**config.mk**
```make
export PLATFORM = ihp-sg13g2
export DESIGN_NAME = rsg_sequence_ctrl_flat
export DESIGN_NICKNAME = d
export VERILOG_FILES = /design/src/rtl/rsg_sequence_ctrl_if.sv /design/src/rtl/rsg_sequence_ctrl.sv /design/src/flat_wrapper.sv
export SDC_FILE = /design/constraint.sdc
export NUM_CORES = 1
export LEC_CHECK = 0
export BUFFER_PORTS_ARGS = -buffer_cell sg13g2_buf_4
export CAP_MARGIN = 20
export CORE_AREA = 18 18 81 84
export CTS_CLUSTER_DIAMETER = 50
export DETAILED_ROUTE_END_ITERATION = 12
export DIE_AREA = 0 0 99 102
export RECOVER_POWER = 50
export SYNTH_ARGS = -nofsm -noshare
export SYNTH_HDL_FRONTEND = slang
export SYNTH_SLANG_ARGS = --single-unit
```
**constraint.sdc**
```tcl
create_clock -name clock -period 1.7 [get_ports clock]
set_clock_uncertainty 0.2 [all_clocks]
set_input_delay 0.255 -clock clock [delete_from_list [all_inputs] [get_ports clock]]
set_output_delay 0.255 -clock clock [all_outputs]
set_load 0.01 [all_outputs]
```
**src/rtl/rsg_sequence_ctrl_if.sv**
```systemverilog
// Control/status bundle for the READY/SET/GO sequencer.
// The sequencer takes the slave modport and its driver takes the master modport.
interface rsg_sequence_ctrl_if;
   logic start;
   logic abort;
   logic hold;
   logic err_clear;
   logic get_ready;
   logic get_set;
   logic get_going;
   logic busy;
   logic done;
   logic state_err;

   modport master (
      output start, abort, hold, err_clear,
      input  get_ready, get_set, get_going, busy, done, state_err
   );

   modport slave (
      input  start, abort, hold, err_clear,
      output get_ready, get_set, get_going, busy, done, state_err
   );
endinterface

```
**src/rtl/rsg_sequence_ctrl.sv**
```systemverilog
// Timed READY -> SET -> GO sequencer with per-phase dwell, hold, abort, a done pulse and illegal-state recovery.
// The phase enables decode directly from the state register. done and state_err are registered. hold freezes the dwell counter.
module rsg_sequence_ctrl #(
   parameter int READY_CYCLES = 2,
   parameter int SET_CYCLES   = 3,
   parameter int GO_CYCLES    = 4,
   parameter int CNT_W        = 4
) (
   input  logic               clock,
   input  logic               resetN,
   rsg_sequence_ctrl_if.slave bus
);

   typedef enum logic [2:0] {
      IDLE  = 3'b000,
      READY = 3'b001,
      SET   = 3'b010,
      GO    = 3'b100
   } state_t;

   // The counter is loaded with dwell-1, so a dwell of exactly 2**CNT_W still fits.
   localparam logic [CNT_W-1:0] READY_LD = CNT_W'(READY_CYCLES - 1);
   localparam logic [CNT_W-1:0] SET_LD   = CNT_W'(SET_CYCLES - 1);
   localparam logic [CNT_W-1:0] GO_LD    = CNT_W'(GO_CYCLES - 1);

   if (READY_CYCLES < 1 || READY_CYCLES > (1 << CNT_W)) begin : g_bad_ready
      $error("READY_CYCLES must be in 1..2**CNT_W");
   end
   if (SET_CYCLES < 1 || SET_CYCLES > (1 << CNT_W)) begin : g_bad_set
      $error("SET_CYCLES must be in 1..2**CNT_W");
   end
   if (GO_CYCLES < 1 || GO_CYCLES > (1 << CNT_W)) begin : g_bad_go
      $error("GO_CYCLES must be in 1..2**CNT_W");
   end

   // The state register is a plain vector so that illegal codes can be represented and caught.
   logic [2:0]       state;
   logic [2:0]       state_nxt;
   logic [CNT_W-1:0] cnt;
   logic [CNT_W-1:0] cnt_nxt;
   logic             done;
   logic             done_nxt;
   logic             state_err;
   logic             state_err_nxt;
   logic             err_set;

   always_ff @(posedge clock or negedge resetN) begin
      if (!resetN) begin
         state     <= IDLE;
         cnt       <= '0;
         done      <= 1'b0;
         state_err <= 1'b0;
      end else begin
         state     <= state_nxt;
         cnt       <= cnt_nxt;
         done      <= done_nxt;
         state_err <= state_err_nxt;
      end
   end

   always_comb begin
      state_nxt = state;
      cnt_nxt   = cnt;
      done_nxt  = 1'b0;
      err_set   = 1'b0;
      case (state)
         IDLE: begin
            if (bus.start && !bus.abort) begin
               state_nxt = READY;
               cnt_nxt   = READY_LD;
            end
         end
         READY, SET, GO: begin
            if (bus.abort) begin
               state_nxt = IDLE;
               cnt_nxt   = '0;
            end else if (bus.hold) begin
               state_nxt = state;
               cnt_nxt   = cnt;
            end else if (cnt != '0) begin
               cnt_nxt = cnt - CNT_W'(1);
            end else if (state == READY) begin
               state_nxt = SET;
               cnt_nxt   = SET_LD;
            end else if (state == SET) begin
               state_nxt = GO;
               cnt_nxt   = GO_LD;
            end else begin
               state_nxt = IDLE;
               cnt_nxt   = '0;
               done_nxt  = 1'b1;
            end
         end
         default: begin
            state_nxt = IDLE;
            cnt_nxt   = '0;
            err_set   = 1'b1;
         end
      endcase
      // A fresh error outranks a clear that arrives in the same cycle.
      state_err_nxt = err_set | (state_err & ~bus.err_clear);
   end

   assign bus.get_ready = (state == READY);
   assign bus.get_set   = (state == SET);
   assign bus.get_going = (state == GO);
   assign bus.busy      = bus.get_ready | bus.get_set | bus.get_going;
   assign bus.done      = done;
   assign bus.state_err = state_err;

endmodule

```
**src/flat_wrapper.sv**
```systemverilog
// flat-port wrapper written by rule: the top's interface ports become plain ports
module rsg_sequence_ctrl_flat 
#(
   parameter int READY_CYCLES = 2,
   parameter int SET_CYCLES   = 3,
   parameter int GO_CYCLES    = 4,
   parameter int CNT_W        = 4
)
  (clock, resetN, bus_start, bus_abort, bus_hold, bus_err_clear, bus_get_ready, bus_get_set, bus_get_going, bus_busy, bus_done, bus_state_err);
  rsg_sequence_ctrl_if bus_i ();
  input  logic clock;
  input  logic resetN;
  input wire logic [$bits(bus_i.start)-1:0] bus_start;
  input wire logic [$bits(bus_i.abort)-1:0] bus_abort;
  input wire logic [$bits(bus_i.hold)-1:0] bus_hold;
  input wire logic [$bits(bus_i.err_clear)-1:0] bus_err_clear;
  output wire logic [$bits(bus_i.get_ready)-1:0] bus_get_ready;
  output wire logic [$bits(bus_i.get_set)-1:0] bus_get_set;
  output wire logic [$bits(bus_i.get_going)-1:0] bus_get_going;
  output wire logic [$bits(bus_i.busy)-1:0] bus_busy;
  output wire logic [$bits(bus_i.done)-1:0] bus_done;
  output wire logic [$bits(bus_i.state_err)-1:0] bus_state_err;
  assign bus_i.start = bus_start;
  assign bus_i.abort = bus_abort;
  assign bus_i.hold = bus_hold;
  assign bus_i.err_clear = bus_err_clear;
  assign bus_get_ready = bus_i.get_ready;
  assign bus_get_set = bus_i.get_set;
  assign bus_get_going = bus_i.get_going;
  assign bus_busy = bus_i.busy;
  assign bus_done = bus_i.done;
  assign bus_state_err = bus_i.state_err;
  rsg_sequence_ctrl #(.READY_CYCLES(READY_CYCLES), .SET_CYCLES(SET_CYCLES), .GO_CYCLES(GO_CYCLES), .CNT_W(CNT_W)) u_core (.clock(clock), .resetN(resetN), .bus(bus_i));
endmodule
```
==> impl_metrics.sql, run 1 <==
INSERT INTO impl_metrics (metric_group, metric, value, unit) VALUES
('run_status', 'run_status', 'completed', ''),
('sta', 'tightestPinTransition', '0.2810', 'ns'),
('floorplan', 'die_area', '10100', 'µm²'),
('global_route', 'grt.metal4_usage', '0', '%'),
('routing', 'viasPerCell', '5.872', ''),
('setup_path', 'worstPathRequired', '1.24', 'ns'),
('floorplan', 'die_y', '102', 'µm'),
('cts', 'cts_root_buffer', 'sg13g2_buf_2', ''),
('sta', 'fanout_violations', '0', ''),
('global_route', 'grt.total_usage', '2.858', '%'),
('setup_path', 'cp-end-kind', 'primary output', ''),
('routing', 'post-route-drc-count', '0', ''),
('global_route', 'grt_first_pass_wirelength', '3.182', 'mm'),
('finish', 'finish.instance_area', '1203', 'µm²'),
('setup_path', 'reg2reg_slack', '0.31', 'ns'),
('floorplan', 'initial_utilization', '27.74', '%'),
('routing', 'dr.pass1.iters', '4', ''),
('finish', 'layout.cells.most_common', 'sg13g2_o21ai_1', ''),
('global_route', 'antenna_found_initial', '0', ''),
('sta', 'finalSetupTns', '0', 'ns'),
('sta', 'timing_hold_violations_final', '0', ''),
('floorplan', 'core_area', '4010', 'µm²'),
('setup_path', 'worstPathArrival', '0.98', 'ns'),
('global_route', 'metal2_layer_usage_reported_by_global_route', '7.099', '%'),
('setup_path', 'worst_r2r_path_depth', '6', ''),
('cts', 'holdBufCountCts', '0', ''),
('cts', 'cts.repair.resized', '0', ''),
('cts', 'tritoncts_num_sinks', '9', ''),
('cts', 'path_clk_slew', '0.05', 'ns'),
('place', 'port_buffers', '11', ''),
('setup_path', 'critPathKind', 'reg -> out', ''),
('yosys', 'ys_types', '24', ''),
('global_route', 'grt_start_max_net_pins', '9', ''),
('finish', 'nets', '93', ''),
('floorplan', 'rows', '17', ''),
('sta', 'period_share', '84.50', '%'),
('cts', 'clk_path_buf_depth', '2', ''),
('sta', 'worst_slew_margin_rel', '88.79', '%'),
('global_route', 'first_global_vias', '553', ''),
('place', 'detailed_place.area', '1185', 'µm²'),
('yosys', 'share_of_synthesized_area_occupied_by_flip_flops_and_latches', '39.64', '%'),
('power', 'comb_power_share', '45.5', '%'),
('yosys', 'syn-instance-count', '70', ''),
('cts', 'clk_latency', '0.15', 'ns'),
('sta', 'timing_max_transition_violations_final', '0', ''),
('setup_path', 'cp_cell_sequence', 'buf_1 -> or2_1 -> mux2_2 -> inv_1 -> buf_4', ''),
('sta', 'final-setup-viol-count', '0', ''),
('yosys', 'mapped_cell_area', '1112', 'µm²'),
('power', 'power.share.sequential', '45.5', '%'),
('power', 'maximum_vdd_drop', '2116', 'µV'),
('yosys', 'synth.yosys.warnings', '1', ''),
('global_route', 'groute.layer.metal3.usage', '4.571', '%'),
('power', 'internal-power', '594.5', 'µW'),
('power', 'power.share.clock', '9.0', '%'),
('floorplan', 'floorplan.tapcells', '0', ''),
('yosys', 'syn-num-nets', '76', ''),
('routing', 'drt-initial-drc-count', '29', ''),
('setup_path', 'crit_family', 'buffers and inverters', ''),
('sta', 'grt_setup_unrepaired', 'no', ''),
('setup_path', 'worst-path-stages', '5', ''),
('cts', 'post-cts-setup-buffers', '0', ''),
('setup_path', 'worstPathBufferInverterCount', '3', ''),
('sta', 'fmax', '696.2', 'MHz'),
('global_route', 'gr-max-usage-layer', 'Metal2', ''),
('routing', 'final_antenna_net_count', '0', ''),
('power', 'switching_power', '307.7', 'µW'),
('place', 'detailed_place_hpwl', '1.515', 'mm'),
('sta', 'min_period', '1.436', 'ns'),
('cts', 'count_of_h_tree_levels_built_during_cts', '1', ''),
('finish', 'drive_above_1_share', '15.12', '%'),
('place', 'place.gp.congestion', '0.4850', '');
metal layers:
metal / vias to the layer above / wire length [µm] / part of all wire (%)
Metal5: - / 0 / 0
Metal2: 224 / 1006 / 55
Metal4: 0 / 19 / 1.0
Metal3: 4 / 793 / 44
Metal1: 277 / - / -
cells by family (layout without fill, tap and decap cells):
group	Yosys count	in the layout	share of synthesized area (%)
multiplexers	1	1	1.795
flip-flops	9	9	39.64
XOR/XNOR	3	3	3.915
AO/OA/AOI/OAI	18	18	15.82
AND/OR/NAND/NOR	29	29	24.63
buffers and inverters	10	26	14.19
final cells by class:
type | count | area [µm²] | area share, %
clock buffers | 3 | 27.22 | 2.262
inverters | 5 | 27.22 | 2.262
repair buffers | 17 | 188.7 | 15.69
multi-input cells | 51 | 513.5 | 42.68
clock inverters | 1 | 5.443 | 0.4525
flip-flops and latches | 9 | 440.9 | 36.65
power groups by stage:
stage	Combinational, µW	Clock [µW]	Sequential, µW
global route	459	95.7	419
floorplan	373	0	406
finish	411	80.8	411
global placement	417	0	415
CTS	418	83.4	413
detailed placement	416	0	418
worst register-to-register path, stage by stage, from the launching register on:
cell and delay [ns]:
sg13g2_dfrbpq_1 0.24, sg13g2_nor2_1 0.16, sg13g2_a22oi_1 0.11, sg13g2_o21ai_1 0.24
sg13g2_buf_1 0.18, sg13g2_o21ai_1 0.09, sg13g2_o21ai_1 0.04
through the flow:
step / hold WS (ns) / std cells / power [µW] / utilization (%) / setup WS [ns]
after floorplan: 0.07547 / 70 / 778.6 / - / 0.4998
after global placement: 0.08787 / 82 / 831.4 / 29.55 / 0.3243
after detailed placement: 0.08737 / 82 / 834.0 / 29.55 / 0.2917
after CTS: 0.08896 / 86 / 914.3 / 30.36 / 0.2550
after global routing: 0.08121 / 86 / 973.2 / 30.00 / 0.1644
final: 0.09005 / 86 / 902.4 / 30.00 / 0.2636
cell usage after synthesis:
library cell / number / area [µm²]
sg13g2_a21o_1: 1 / 12.70
sg13g2_a21oi_1: 4 / 36.29
sg13g2_a221oi_1: 1 / 14.52
sg13g2_a22oi_1: 2 / 21.70
sg13g2_and3_1: 1 / 12.70
sg13g2_buf_16: 1 / 45.36
sg13g2_buf_4: 1 / 14.52
sg13g2_buf_8: 3 / 70.76
sg13g2_dfrbpq_1: 9 / 440.9
sg13g2_inv_1: 5 / 27.22
sg13g2_mux2_2: 1 / 19.96
sg13g2_nand2_1: 1 / 7.258
sg13g2_nand2b_1: 4 / 36.29
sg13g2_nand3_1: 1 / 9.072
sg13g2_nand3b_1: 2 / 25.40
sg13g2_nor2_1: 7 / 50.80
sg13g2_nor2b_1: 2 / 18.14
sg13g2_nor3_1: 6 / 54.43
sg13g2_nor4_1: 1 / 10.89
sg13g2_nor4_2: 1 / 21.77
sg13g2_o21ai_1: 10 / 90.72
sg13g2_or2_1: 3 / 27.22
sg13g2_xnor2_1: 2 / 29.03
sg13g2_xor2_1: 1 / 14.52
worst paths after layout:
check	startpoint	end
setup / recovery	u_core.state[2]$_DFFE_PN0P_	bus_busy
hold / removal	u_core.bus.state_err$_DFF_PN0_	u_core.bus.state_err$_DFF_PN0_
max in group asynchronous	resetN	u_core.cnt[2]$_DFFE_PN0P_
setup reg to reg	u_core.state[0]$_DFFE_PN0P_	u_core.cnt[1]$_DFFE_PN0P_
hold reg to reg	u_core.bus.state_err$_DFF_PN0_	u_core.bus.state_err$_DFF_PN0_
min in group asynchronous	resetN	u_core.bus.state_err$_DFF_PN0_
state kept, by name (all words and copies together), names as in the netlist:
signal and flops:
u_core.cnt 4, u_core.state 3, u_core.bus.done 1, u_core.bus.state_err 1
No activity file was read; power rests on OpenSTA's default activity.
==> run 2: changes to the inputs <==
==> constraint.sdc (replaced) <==
create_clock -name clock -period 1.4 [get_ports clock]
set_clock_uncertainty 0.2 [all_clocks]
set_input_delay 0.21 -clock clock [delete_from_list [all_inputs] [get_ports clock]]
set_output_delay 0.21 -clock clock [all_outputs]
set_load 0.01 [all_outputs]
==> impl_metrics.sql, run 2 (same netlist as run 1, synthesis figures left out) <==
INSERT INTO impl_metrics (metric_group, metric, value, unit) VALUES
('run_status', 'run_status', 'completed', ''),
('floorplan', 'floorplan.tapcells', '0', ''),
('routing', 'wl_per_cell', '20.76', 'µm'),
('sta', 'worst_slew_margin_rel', '91.90', '%'),
('global_route', 'grt_start_max_net_pins', '9', ''),
('sta', 'fanout_violations', '0', ''),
('sta', 'final-setup-viol-count', '0', ''),
('sta', 'timing_hold_violations_final', '0', ''),
('floorplan', 'rows', '17', ''),
('sta', 'timing_max_transition_violations_final', '0', ''),
('cts', 'cts_root_buffer', 'sg13g2_buf_2', ''),
('finish', 'layout_top_registers', 'u_core.cnt x4, u_core.state x3', ''),
('place', 'dpl.cell_count', '85', ''),
('place', 'port_buffers', '11', ''),
('power', 'switching_portion_of_total_power', '34.45', '%'),
('power', 'internal-power', '752.4', 'µW'),
('setup_path', 'cp-end-kind', 'primary output', ''),
('sta', 'fmax', '776.9', 'MHz'),
('sta', 'tightestPinTransition', '0.2030', 'ns'),
('routing', 'routed-via-count', '547', ''),
('power', 'comb_power_share', '47.6', '%'),
('global_route', 'antenna_found_initial', '0', ''),
('floorplan', 'initial_utilization', '27.74', '%'),
('finish', 'largest_reg_flops', '4', ''),
('setup_path', 'worstPathArrival', '0.88', 'ns'),
('flow_run', 'max_cap_viol_count', '0', ''),
('sta', 'finalSetupTns', '0', 'ns'),
('routing', 'viasPerCell', '6.011', ''),
('global_route', 'first_global_vias', '535', ''),
('place', 'place_ws', '0.1082', 'ns'),
('cts', 'cts.repair.resized', '0', ''),
('cts', 'path_clk_slew', '0.05', 'ns'),
('setup_path', 'worst-path-max-fanout', '7', ''),
('setup_path', 'cp_cell_sequence', 'or2_1 -> mux2_2 -> inv_1 -> buf_4', ''),
('power', 'power.density_cell_area', '918.3', 'nW/µm²'),
('cts', 'numCtsBuffers', '3', ''),
('floorplan', 'die_width', '99', 'µm'),
('routing', 'post-route-drc-count', '0', ''),
('finish', 'post_layout_nonfiller_instances', '91', ''),
('power', 'switching_power', '395.4', 'µW'),
('cts', 'clk_path_buf_depth', '2', ''),
('power', 'leakage', '0.1768', 'µW'),
('routing', 'final_antenna_net_count', '0', ''),
('routing', 'route.final.wire_length', '1.889', 'mm'),
('place', 'place.gp.congestion', '0.4834', ''),
('finish', 'drive_above_1_share', '16.48', '%'),
('routing', 'drt-initial-drc-count', '46', ''),
('power', 'power.share.sequential', '44.3', '%'),
('sta', 'min_period', '1.287', 'ns'),
('setup_path', 'worstPathRequired', '0.99', 'ns'),
('cts', 'holdBufCountCts', '0', ''),
('finish', 'mostFrequentLayoutCells', '10 x sg13g2_o21ai_1, 10 x sg13g2_buf_1, 9 x sg13g2_dfrbpq_1', ''),
('floorplan', 'core_area', '4010', 'µm²'),
('min_path', 'worstHoldPathType', 'in -> reg', ''),
('cts', 'tritoncts_clock_tree', 'built', ''),
('global_route', 'grt.total_usage', '2.879', '%'),
('floorplan', 'die_y', '102', 'µm'),
('finish', 'flow.area_growth_from_synthesis', '12.40', '%'),
('power', 'power.share.clock', '8.1', '%'),
('setup_path', 'maximum_cell_stage_delay_along_the_critical_path', '0.25', 'ns'),
('cts', 'clk_latency', '0.15', 'ns'),
('routing', 'dr.pass1.iters', '4', ''),
('global_route', 'grt_overflow_total', '0', ''),
('global_route', 'grt_first_pass_wirelength', '3.247', 'mm'),
('floorplan', 'number_of_top_level_design_ports', '12', ''),
('floorplan', 'die_area', '10100', 'µm²'),
('setup_path', 'timing.critical_path.from_type', 'flip-flop', ''),
('finish', 'registers.top_by_ff_count', 'u_core.cnt', ''),
('cts', 'tritoncts_num_sinks', '9', ''),
('finish', 'antenna-diode-count', '0', ''),
('setup_path', 'critical_path.slowest_cell', 'sg13g2_dfrbpq_1', ''),
('sta', 'period_share', '91.95', '%'),
('sta', 'post-route-worst-setup-slack', '0.1128', 'ns'),
('cts', 'count_of_h_tree_levels_built_during_cts', '1', ''),
('power', 'maximum_vdd_drop', '7505', 'µV'),
('setup_path', 'critPathKind', 'reg -> out', ''),
('place', 'detailed_place_hpwl', '1.542', 'mm'),
('finish', 'nets', '98', ''),
('sta', 'grt_setup_unrepaired', 'no', '');
-- run 2: changes by cell type in the layout (fill, tap and decap cells not counted), sizes merged --
cell | before | now
buf | 19 | 23
dlygate4sd2 | 1 | 2
-- run 2: cell type report --
class                           instances  area [µm²]
Clock buffer                            3       27.22
Clock inverter                          1       5.443
Multi-Input combinational cell         51       513.5
Sequential cell                         9       440.9
Fill cell                             277        2760
Inverter                                5       27.22
Timing Repair Buffer                   22       235.9
-- run 2: final timing paths --
path / start / to / slack, ns / depth (start not counted)
max: u_core.state[0]$_DFFE_PN0P_ / bus_busy / 0.11 / 4
min: bus_err_clear / u_core.bus.state_err$_DFF_PN0_ / 0.06 / 3
max reg2reg: u_core.state[0]$_DFFE_PN0P_ / u_core.cnt[1]$_DFFE_PN0P_ / 0.12 / 5
min reg2reg: u_core.bus.state_err$_DFF_PN0_ / u_core.bus.state_err$_DFF_PN0_ / 0.09 / 2
max in group asynchronous: resetN / u_core.cnt[1]$_DFFE_PN0P_ / 0.59 / 2
min in group asynchronous: resetN / u_core.bus.state_err$_DFF_PN0_ / 0.15 / 1
-- run 2: per-stage QoR --
step | hold slack (ns) | power [µW] | utilization, % | instance area, µm²
floorplan | 0.07547 | 945.4 | - | 1112
global placement | 0.08315 | 1024 | 30.18 | 1210
detailed placement | 0.08953 | 1039 | 30.18 | 1210
CTS | 0.02175 | 1132 | 31.00 | 1243
global route | 0.05185 | 1237 | 31.18 | 1250
finish | 0.05666 | 1148 | 31.18 | 1250
-- run 2: power by group through the flow --
stage,clock (µW),combinational [µW],sequential (µW)
final,92.9,547,508
after global routing,107,611,519
after CTS,96.5,526,510
after detailed placement,0,523,516
after global placement,0,510,513
after floorplan,0,453,493
-- run 2: timing repair --
item / in CTS / in global routing
setup buffers: 0 / 2
endpoints found under the hold margin: 0 / 0
setup endpoints to repair: 0 / 2
-- run 2: per-layer routing --
| layer | wire, µm | track usage [%] |
|---|---|---|
| Metal2 | 1086 | 8.087 |
| Metal4 | 57 | 0 |
| Metal3 | 746 | 3.865 |
| Metal5 | 0 | 0 |
-- run 2: critical path: cells and delay by family (launching register included) --
kind / cells / cell delay (ns)
simple gates: 1 / 0.17
flops: 1 / 0.25
buf+inv: 2 / 0.13
mux: 1 / 0.17
==> run 3: changes to the inputs <==
--- a/config.mk
+++ b/config.mk
@@ -7,10 +7,14 @@
 export LEC_CHECK = 0
 export BUFFER_PORTS_ARGS = -buffer_cell sg13g2_buf_4
 export CAP_MARGIN = 20
+export CELL_PAD_IN_SITES_DETAIL_PLACEMENT = 1
+export CELL_PAD_IN_SITES_GLOBAL_PLACEMENT = 2
 export CORE_AREA = 18 18 81 84
 export CTS_CLUSTER_DIAMETER = 50
+export CTS_CLUSTER_SIZE = 6
 export DETAILED_ROUTE_END_ITERATION = 12
 export DIE_AREA = 0 0 99 102
+export PLACE_DENSITY_LB_ADDON = 0.1
 export RECOVER_POWER = 50
 export SYNTH_ARGS = -nofsm -noshare
 export SYNTH_HDL_FRONTEND = slang
==> impl_metrics.sql, run 3 (same netlist as run 1, synthesis figures left out) <==
INSERT INTO impl_metrics (metric_group, metric, value, unit) VALUES
('run_status', 'run_status', 'completed', ''),
('power', 'power.share.clock', '8.9', '%'),
('cts', 'tritoncts_num_sinks', '9', ''),
('routing', 'metal4WireLength', '0', 'µm'),
('finish', 'mostFrequentLayoutCells', '13 x sg13g2_buf_1, 10 x sg13g2_o21ai_1, 9 x sg13g2_dfrbpq_1', ''),
('global_route', 'first_global_vias', '569', ''),
('setup_path', 'reg2reg_slack', '0.10', 'ns'),
('sta', 'fanout_violations', '0', ''),
('setup_path', 'cp-end-kind', 'primary output', ''),
('min_path', 'min_to', 'u_core.bus.state_err$_DFF_PN0_', ''),
('routing', 'wl_per_cell', '23.68', 'µm'),
('sta', 'worst_slew_margin_rel', '88.04', '%'),
('sta', 'finalSetupTns', '0', 'ns'),
('routing', 'detailroute.wirelength.metal3', '988', 'µm'),
('setup_path', 'critPathKind', 'reg -> out', ''),
('place', 'port_buffers', '11', ''),
('sta', 'fmax', '765.9', 'MHz'),
('routing', 'final_antenna_net_count', '0', ''),
('floorplan', 'die_y', '102', 'µm'),
('power', 'power.density_cell_area', '924.1', 'nW/µm²'),
('place', 'detailed_place_hpwl', '1.790', 'mm'),
('power', 'power.share.sequential', '43.0', '%'),
('flow_run', 'max_cap_viol_count', '0', ''),
('setup_path', 'worst_r2r_endpoint', 'u_core.cnt[1]$_DFFE_PN0P_', ''),
('cts', 'count_of_h_tree_levels_built_during_cts', '1', ''),
('routing', 'routed-via-count', '550', ''),
('global_route', 'grt_first_pass_wirelength', '3.492', 'mm'),
('floorplan', 'die_width', '99', 'µm'),
('global_route', 'grt_overflow_total', '0', ''),
('floorplan', 'die_area', '10100', 'µm²'),
('routing', 'post-route-drc-count', '0', ''),
('setup_path', 'worst-path-max-fanout', '7', ''),
('finish', 'nets', '99', ''),
('cts', 'tritoncts_clock_tree', 'built', ''),
('routing', 'dr.pass1.iters', '3', ''),
('setup_path', 'worst_r2r_path_depth', '6', ''),
('cts', 'clk_path_buf_depth', '2', ''),
('power', 'switching_power', '409.8', 'µW'),
('finish', 'drive_above_1_share', '15.22', '%'),
('cts', 'cts_root_buffer', 'sg13g2_buf_2', ''),
('floorplan', 'floorplan.tapcells', '0', ''),
('sta', 'hold_slack', '0.04767', 'ns'),
('min_path', 'worstHoldPathType', 'in -> reg', ''),
('sta', 'period_share', '93.26', '%'),
('finish', 'registers.top_by_ff_count', 'u_core.cnt', ''),
('finish', 'layout_top_registers', 'u_core.cnt x4, u_core.state x3', ''),
('sta', 'timing_hold_violations_final', '0', ''),
('finish', 'largest_reg_flops', '4', ''),
('routing', 'route.final.wire_length', '2.179', 'mm'),
('setup_path', 'worstPathRequired', '0.99', 'ns'),
('finish', 'flow.area_growth_from_synthesis', '13.05', '%'),
('floorplan', 'number_of_top_level_design_ports', '12', ''),
('floorplan', 'initial_utilization', '27.74', '%'),
('min_path', 'worst_hold_path_cell_count', '3', ''),
('cts', 'holdBufCountCts', '0', ''),
('floorplan', 'core_area', '4010', 'µm²'),
('setup_path', 'crit_path_start', 'u_core.state[0]$_DFFE_PN0P_', ''),
('routing', 'drt-initial-drc-count', '40', ''),
('finish', 'layout.cells.most_common', 'sg13g2_buf_1', ''),
('setup_path', 'worstPathArrival', '0.90', 'ns'),
('power', 'comb_power_share', '48.2', '%'),
('cts', 'clk_latency', '0.16', 'ns'),
('power', 'switching_portion_of_total_power', '35.27', '%'),
('sta', 'grt_setup_unrepaired', 'no', ''),
('routing', 'viasPerCell', '5.978', ''),
('power', 'maximum_vdd_drop', '2562', 'µV'),
('power', 'leakage', '0.1673', 'µW'),
('finish', 'antenna-diode-count', '0', ''),
('place', 'place.gp.congestion', '0.4539', ''),
('global_route', 'grt.total_usage', '3.223', '%'),
('sta', 'timing_max_transition_violations_final', '0', ''),
('setup_path', 'regToRegStartpoint', 'u_core.state[0]$_DFFE_PN0P_', ''),
('sta', 'final-setup-viol-count', '0', ''),
('sta', 'min_period', '1.306', 'ns'),
('setup_path', 'timing.critical_path.from_type', 'flip-flop', ''),
('cts', 'path_clk_slew', '0.06', 'ns'),
('cts', 'numCtsBuffers', '3', ''),
('sta', 'tightestPinTransition', '0.2998', 'ns'),
('global_route', 'antenna_found_initial', '0', ''),
('power', 'internal-power', '751.9', 'µW'),
('min_path', 'worst_hold_startpoint', 'bus_err_clear', ''),
('global_route', 'grt_start_max_net_pins', '9', ''),
('routing', 'wl_metal2', '1.190', 'mm'),
('floorplan', 'rows', '17', '');
-- run 3: cell count changes in the layout (fill, tap and decap cells not counted) --
cell           delta
sg13g2_buf_1      +3
sg13g2_nor2_2     +1
sg13g2_buf_2      -2
sg13g2_nor2_1     -1
-- run 3: per-stage QoR --
stage                     cells  instance area, µm²  utilization, %  power, µW  setup WS [ns]
after floorplan              70                1112               -      945.4         0.1998
after global placement       87                1221           30.45       1081         0.1279
after detailed placement     87                1221           30.45       1058         0.1127
after CTS                    91                1254           31.27       1158        0.09176
after global routing         92                1257           31.36       1247       0.008545
final                        92                1257           31.36       1162        0.09435
-- run 3: layout make-up --
type | instances | area (µm²)
flip-flops and latches | 9 | 440.9
fillers | 309 | 2752
repair buffers | 23 | 239.5
multi-input cells | 51 | 517.1
clock inverters | 1 | 5.443
inverters | 5 | 27.22
clock buffers | 3 | 27.22
-- run 3: worst max path at each step --
stage / cells after the start / slack [ns] / to
6_report: 4 / 0.09 / bus_busy
5_1_grt: 6 / 0.009 / u_core.state[1]$_DFFE_PN0P_
4_1_cts: 6 / 0.09 / u_core.cnt[2]$_DFFE_PN0P_
3_5_place_dp: 6 / 0.11 / u_core.cnt[1]$_DFFE_PN0P_
3_3_place_gp: 7 / 0.13 / u_core.cnt[0]$_DFFE_PN0P_
2_1_floorplan: 6 / 0.20 / u_core.cnt[2]$_DFFE_PN0P_
-- run 3: power groups by stage --
stage / Clock [µW] / Sequential (µW) / Combinational (µW)
floorplan: 0 / 493 / 453
global placement: 0 / 505 / 576
detailed placement: 0 / 505 / 553
CTS: 103 / 499 / 556
global route: 114 / 508 / 625
finish: 103 / 499 / 560
-- run 3: what timing repair did --
action	in CTS	in global routing
endpoints found under the setup margin	0	5
setup buffers	0	1
gates resized for setup	0	1
-- run 3: metal layers --
layer | share of wire (%) | GRT usage (%) | vias up
Metal4 | 0 | 0 | 0
Metal5 | 0 | 0 | -
Metal2 | 55 | 8.557 | 255
Metal3 | 45 | 4.719 | 0
Metal1 | - | - | 295
-- run 3: worst max-delay path: stages, from the launching register on --
cell             delay, ns
sg13g2_dfrbpq_1       0.25
sg13g2_or2_1          0.18
sg13g2_mux2_2         0.18
sg13g2_inv_1          0.04
sg13g2_buf_4          0.09
